==> src/rtl/uart_tx_fifo.sv <==
// -----------------------------------------------------------------------------
// uart_tx_fifo
//
// Parametrised UART transmitter with a small input FIFO. Upstream pushes words
// through a valid/ready handshake. The serialiser pops the FIFO head and sends
// start + DATA_BITS (LSB first) + optional parity + STOP_BITS stop bits. Each
// bit lasts CLK_FREQ/BAUD_RATE clocks. When a stop bit ends and the FIFO holds
// another word, the next start bit follows with no idle gap.
//
// Compile-time option: define UART_TX_PARITY_EN to build the parity state.
// PARITY then selects 0 = none, 1 = even or 2 = odd. Without the macro no
// parity logic exists and PARITY is ignored.
//
// Ports:
//   clk         system clock
//   rst_n       asynchronous active-low reset
//   in_valid    upstream word valid
//   in_data     upstream word, DATA_BITS wide
//   in_ready    FIFO can take a word (not full)
//   tx_pin      serial output, idle high, registered
//   busy        frame on the line or FIFO non-empty (registered)
//   fifo_level  current FIFO occupancy, 0..FIFO_DEPTH
//
// FSM states:
//   state    | meaning
//   S_IDLE   | line idle (high), waiting for a FIFO word
//   S_START  | start bit (low)
//   S_DATA   | payload bits, LSB first, bit index in bit_q
//   S_PARITY | parity bit (only with UART_TX_PARITY_EN)
//   S_STOP   | STOP_BITS stop bits (high), stop index in bit_q
// -----------------------------------------------------------------------------
module uart_tx_fifo #(
  parameter int CLK_FREQ   = 27_000_000,
  parameter int BAUD_RATE  = 9600,
  parameter int DATA_BITS  = 8,
  parameter int STOP_BITS  = 1,
  parameter int FIFO_DEPTH = 4,
  parameter int PARITY     = 0
) (
  input  logic                            clk,
  input  logic                            rst_n,
  input  logic                            in_valid,
  input  logic [DATA_BITS-1:0]            in_data,
  output logic                            in_ready,
  output logic                            tx_pin,
  output logic                            busy,
  output logic [$clog2(FIFO_DEPTH):0]     fifo_level
);

  localparam int CYCLE = CLK_FREQ / BAUD_RATE;
  localparam int CW    = (CYCLE > 2) ? $clog2(CYCLE) : 1;
  localparam int AW    = $clog2(FIFO_DEPTH);
  localparam int LW    = AW + 1;
  localparam int BW    = 4;

  if (CYCLE < 2 || DATA_BITS < 5 || DATA_BITS > 9 ||
      (STOP_BITS != 1 && STOP_BITS != 2) || FIFO_DEPTH < 2 ||
      ((FIFO_DEPTH & (FIFO_DEPTH - 1)) != 0) || PARITY < 0 || PARITY > 2)
  begin : g_bad_param
    $error("uart_tx_fifo: illegal parameter set");
  end

  typedef enum logic [2:0] {
    S_IDLE   = 3'd0,
    S_START  = 3'd1,
    S_DATA   = 3'd2,
`ifdef UART_TX_PARITY_EN
    S_PARITY = 3'd3,
`endif
    S_STOP   = 3'd4
  } state_t;

`ifdef UART_TX_PARITY_EN
  localparam logic PAR_ON  = (PARITY == 1) || (PARITY == 2);
  localparam logic PAR_ODD = (PARITY == 2);
`endif

  // ---------------------------------------------------------------------------
  // Input FIFO
  // ---------------------------------------------------------------------------
  logic [DATA_BITS-1:0] mem [FIFO_DEPTH];
  logic [AW-1:0]        wr_ptr_q, rd_ptr_q;
  logic [LW-1:0]        count_q, count_d;
  logic                 full_q;
  logic                 empty;
  logic                 push, pop;
  logic [DATA_BITS-1:0] head;

  // in_ready comes only from the registered full flag, so a pop in the same
  // cycle never lets a write through while full.
  assign in_ready   = !full_q;
  assign push       = in_valid && !full_q;
  assign empty      = (count_q == '0);
  assign head       = mem[rd_ptr_q];
  assign fifo_level = count_q;

  always_comb begin
    count_d = count_q;
    if (push && !pop)      count_d = count_q + 1'b1;
    else if (!push && pop) count_d = count_q - 1'b1;
  end

  always_ff @(posedge clk) begin
    if (push) mem[wr_ptr_q] <= in_data;
  end

  always_ff @(posedge clk or negedge rst_n) begin
    if (!rst_n) begin
      wr_ptr_q <= '0;
      rd_ptr_q <= '0;
      count_q  <= '0;
      full_q   <= 1'b0;
    end else begin
      if (push) wr_ptr_q <= wr_ptr_q + 1'b1;
      if (pop)  rd_ptr_q <= rd_ptr_q + 1'b1;
      count_q <= count_d;
      full_q  <= (count_d == LW'(FIFO_DEPTH));
    end
  end

  // ---------------------------------------------------------------------------
  // Serialiser FSM
  // ---------------------------------------------------------------------------
  state_t               state_q, state_d;
  logic [CW-1:0]        cyc_q, cyc_d;
  logic [BW-1:0]        bit_q, bit_d;
  logic [DATA_BITS-1:0] shreg_q, shreg_d;
  logic                 tx_q, tx_d;
  logic                 busy_q;
  logic                 bit_end;
`ifdef UART_TX_PARITY_EN
  logic                 par_q, par_d;
`endif

  assign bit_end = (cyc_q == CW'(CYCLE - 1));
  assign tx_pin  = tx_q;
  assign busy    = busy_q;

  // State register. The datapath registers sit here as well.
  always_ff @(posedge clk or negedge rst_n) begin
    if (!rst_n) begin
      state_q <= S_IDLE;
      cyc_q   <= '0;
      bit_q   <= '0;
      shreg_q <= '0;
      tx_q    <= 1'b1;
      busy_q  <= 1'b0;
`ifdef UART_TX_PARITY_EN
      par_q   <= 1'b0;
`endif
    end else begin
      state_q <= state_d;
      cyc_q   <= cyc_d;
      bit_q   <= bit_d;
      shreg_q <= shreg_d;
      tx_q    <= tx_d;
      busy_q  <= (state_q != S_IDLE) || (count_q != '0);
`ifdef UART_TX_PARITY_EN
      par_q   <= par_d;
`endif
    end
  end

  // Next-state and datapath logic.
  always_comb begin
    state_d = state_q;
    cyc_d   = cyc_q;
    bit_d   = bit_q;
    shreg_d = shreg_q;
    pop     = 1'b0;
    case (state_q)
      S_IDLE: begin
        cyc_d = '0;
        bit_d = '0;
        if (!empty) begin
          pop     = 1'b1;
          state_d = S_START;
        end
      end
      S_START: begin
        if (bit_end) begin
          cyc_d   = '0;
          bit_d   = '0;
          state_d = S_DATA;
        end else begin
          cyc_d = cyc_q + 1'b1;
        end
      end
      S_DATA: begin
        if (bit_end) begin
          cyc_d = '0;
          if (bit_q == BW'(DATA_BITS - 1)) begin
            bit_d = '0;
`ifdef UART_TX_PARITY_EN
            state_d = PAR_ON ? S_PARITY : S_STOP;
`else
            state_d = S_STOP;
`endif
          end else begin
            bit_d   = bit_q + 1'b1;
            shreg_d = shreg_q >> 1;
          end
        end else begin
          cyc_d = cyc_q + 1'b1;
        end
      end
`ifdef UART_TX_PARITY_EN
      S_PARITY: begin
        if (bit_end) begin
          cyc_d   = '0;
          bit_d   = '0;
          state_d = S_STOP;
        end else begin
          cyc_d = cyc_q + 1'b1;
        end
      end
`endif
      S_STOP: begin
        if (bit_end) begin
          cyc_d = '0;
          if (bit_q == BW'(STOP_BITS - 1)) begin
            bit_d = '0;
            // Chain straight into the next frame when a word is waiting.
            if (!empty) begin
              pop     = 1'b1;
              state_d = S_START;
            end else begin
              state_d = S_IDLE;
            end
          end else begin
            bit_d = bit_q + 1'b1;
          end
        end else begin
          cyc_d = cyc_q + 1'b1;
        end
      end
      default: begin
        state_d = S_IDLE;
        cyc_d   = '0;
        bit_d   = '0;
      end
    endcase
    // The payload is captured at pop, so later writes cannot disturb it.
    if (pop) shreg_d = head;
  end

`ifdef UART_TX_PARITY_EN
  always_comb begin
    par_d = par_q;
    if (pop) par_d = (^head) ^ PAR_ODD;
  end
`endif

  // Output logic. tx is decoded from the next state so that the pin is a
  // clean flop output that changes on the same edge as the state.
  always_comb begin
    tx_d = 1'b1;
    case (state_d)
      S_IDLE:   tx_d = 1'b1;
      S_START:  tx_d = 1'b0;
      S_DATA:   tx_d = shreg_d[0];
`ifdef UART_TX_PARITY_EN
      S_PARITY: tx_d = par_d;
`endif
      S_STOP:   tx_d = 1'b1;
      default:  tx_d = 1'b1;
    endcase
  end

endmodule

==> config.mk <==
export PLATFORM = ihp-sg13g2
export DESIGN_NAME = uart_tx_fifo
export DESIGN_NICKNAME = d
export VERILOG_FILES = /design/src/rtl/uart_tx_fifo.sv
export SDC_FILE = /design/constraint.sdc
export NUM_CORES = 1
export LEC_CHECK = 0
export ABC_AREA = 1
export BUFFER_PORTS_ARGS = -buffer_cell sg13g2_buf_2
export CORE_MARGIN = 24
export CORE_UTILIZATION = 33
export CTS_BUF_LIST = sg13g2_buf_4
export DETAILED_ROUTE_END_ITERATION = 16
export GPL_TIMING_DRIVEN = 0
export PLACE_DENSITY = 0.5
export SYNTH_ARGS = -nofsm -noshare
export SYNTH_HDL_FRONTEND = slang
export SYNTH_SLANG_ARGS = --single-unit
==> constraint.sdc <==
create_clock -name clk -period 3.6 [get_ports clk]
set_clock_uncertainty 0.1 [all_clocks]
set_input_delay 0.36 -clock clk [delete_from_list [all_inputs] [get_ports clk]]
set_output_delay 0.36 -clock clk [all_outputs]
set_load 0.02 [all_outputs]
==> out/metrics.yaml <==
place:
  gp_congestion: 0.464
  portBuffers: 16
  place_ws_ps: 1830
  dp_hpwl_mm: 7.51
  post-place-cells: 432
power_and_ir_drop:
  power_density_nw_per_um2: 309
  ir_drop_v: 0.00272
  power_mw: 2.05
  cellLeakagePower_nw: 676
clock_tree:
  ctsResizeCount: 0
  root_buffer: "buf_4"
  cts_setup_buffers: 0
  htree_levels: 4
  cts-hold-fix-buffers: 0
  numClockSinks: 69
  clk_latency_ps: 280
  cts_made_buffers: 17
  clkTransAtPathRegs_ps: 40
  cts_tree: "built"
  cts_buffer_depth: 2
floorplanning:
  coreArea_sq_um: 17100
  ios: 17
  rows: 34
  die_area_sq_um: 32800
  dieHeight_um: 181
  tapCellCount: 0
  start_util: 0.342
  die_w_um: 181
setup_path:
  worstPathArrival_ps: 1790
  reg2reg_to: "shreg_q[3]"
  r2r_cells: 9
  start_kind: "flip-flop"
  r2r_slack_ps: 1870
  endpoint_kind: "flip-flop"
  crit_fanout: 8
  r2r-start: "fifo_level[0]"
  critPathSlowestCell: "dfrbpq_1"
  critical_path_class: "reg2reg"
  crit_required_ps: 3660
  path_buf_inv: 3
  worst_path_largest_cell_delay_ps: 260
  cp_top_family: "simple AND/OR/NAND/NOR gates"
  path_depth: 9
  path_cells: "nor3_1 > nor3_1 > nand2_2 > buf_1 > inv_4 > buf_1 > nor2_1 > nand2_1 > nand3_1"
yosys:
  synthCells: 371
  ys_top_cells_by_area: "dfrbpq_1, nand2_1, o21ai_1, inv_1, nand3_1"
  syn_area_sq_um: 5850
  synthSimpleGateAreaFrac: 0.230
  synth_xor_area_frac: 0.00993
  syn_avg_cell_area_sq_um: 15.8
  synthTopCellsByCount: "dfrbpq_1, nand2_1, inv_1"
  ys_seq_area_frac: 0.578
  yosysWarnings: 1
  synth_comb_area_leader: "simple AND/OR/NAND/NOR gates"
  synth_area_leader_cell: "dfrbpq_1"
  synth_compound_area_frac: 0.106
  ys.flop_type: "dfrbpq_1"
  yosysMostFrequentCell: "dfrbpq_1"
  yosysTopAreaCellShare: 0.578
  ys_ff_latch: 69
  ys_types: 25
  synthMuxAreaShare: 0
detailed_routing:
  drc: 0
  postRouteWirelength_mm: 10.2
  vias: 2587
  routedWlPerCell_um: 22.2
  firstDrtPassIters: 4
  drt_iter0_drc: 121
  ant_nets: 0
  viasPerCell: 5.62
global_route:
  first_global_vias: 2766
  grt_pass1_wl_mm: 16.6
  grt_usage: 0.0443
  antenna_found_initial: 0
  grt_max_degree: 17
  overflow: 0
outcome:
  violations: "max-fanout violations"
  status: "finished with violations"
final_layout:
  area_delta_synth_final_pct: 13.3
  nets: 462
  fin_cells: 460
  final_util: 0.388
  fillers: 1098
  drive_above_1_share: 0.137
  diodes: 0
flow_run:
  drv_cap: 0
timing:
  max_freq_ghz: 0.577
  fin_crit_ps: 1730
  setup-tns-final_ps: 0
  slew_headroom: 0.829
  fin_crit_sh: 0.481
  worst_slack_ps: 1870
  rsz0062_at_grt: "no"
  finalSetupViolCount: 0
  drv_fanout: 1
  worst_slew_pin_slew_ps: 429
  hold_viol: 0
  timing.final.max_slew_violations: 0
min_path:
  whs_path_depth: 1
  min_to: "cyc_q[0]"
  hp-start: "cyc_q[0]"
  hold_path_class: "reg2reg"
## power by group
part           total [mW]  internal (mW)  switching, mW
registers            1.36           1.29         0.0660
logic               0.319          0.119          0.200
clock network       0.369          0.181          0.188
## how the worst max path moves through the flow
stage / end / slack (ps) / startpoint
floorplan: full_q / 2370 / fifo_level[0]
global placement: mem[3][4] / 2040 / in_valid
detailed placement: shreg_q[3] / 1830 / cyc_q[0]
CTS: shreg_q[1] / 1820 / cyc_q[0]
global route: shreg_q[3] / 1650 / cyc_q[0]
finish: shreg_q[3] / 1870 / fifo_level[0]
## registers in the layout, indices dropped and copies added (netlist names)
register / flops
mem: 32
full_q: 1
tx_pin: 1
bit_q: 4
state_q: 3
shreg_q: 8
rd_ptr_q: 2
fifo_level: 3
wr_ptr_q: 2
busy: 1
cyc_q: 12
## cell usage in the layout (no fill, tap or decap), drive strengths merged, types with 6 or more instances in the layout
cell    instances
a21oi           6
nor3           17
buf            54
nor2           29
nand3          21
o21ai          39
tiehi          32
a22oi          16
nand4           6
inv            76
nand2          78
dfrbpq         69
## per-stage QoR
| stage | hold slack (ps) | instance area (sq um) |
|---|---|---|
| after global routing | 187 | 6630 |
| after floorplan | 158 | 6070 |
| after CTS | 192 | 6630 |
| final | 189 | 6630 |
| after global placement | 174 | 6220 |
| after detailed placement | 179 | 6320 |
## area by class of cell
cell class	count	area, sq um	area share
Tie cell	32	232	0.0350
Clock buffer	17	247	0.0372
Buffer	7	65.3	0.00986
Clock inverter	11	59.9	0.00904
Timing Repair Buffer	30	247	0.0372
Multi-Input combinational cell	229	2020	0.306
Sequential cell	69	3380	0.510
Inverter	65	370	0.0559
## cell families (layout without fill, tap and decap cells)
family / Yosys count / in the layout
other: 1 / 32
and+or+nand+nor: 161 / 161
buffers and inverters: 72 / 130
DFF: 69 / 69
AOI/OAI and AO/OA: 64 / 64
xor gates and xnor gates: 4 / 4
## worst register-to-register path: cells and delay by family, from the launching register on
family | cells | stage delay, ps
buffers and inverters | 3 | 450
flip-flops | 1 | 260
AND/OR/NAND/NOR | 6 | 780
## metal layers
layer / wire length, um / track usage / part of all wire
Metal2: 5420 / 0.104 / 0.53
Metal3: 4690 / 0.0758 / 0.46
Metal4: 114 / 0 / 0.011
Metal5: 0 / 0 / 0
Note: power is estimated with default switching activity, not from simulation.
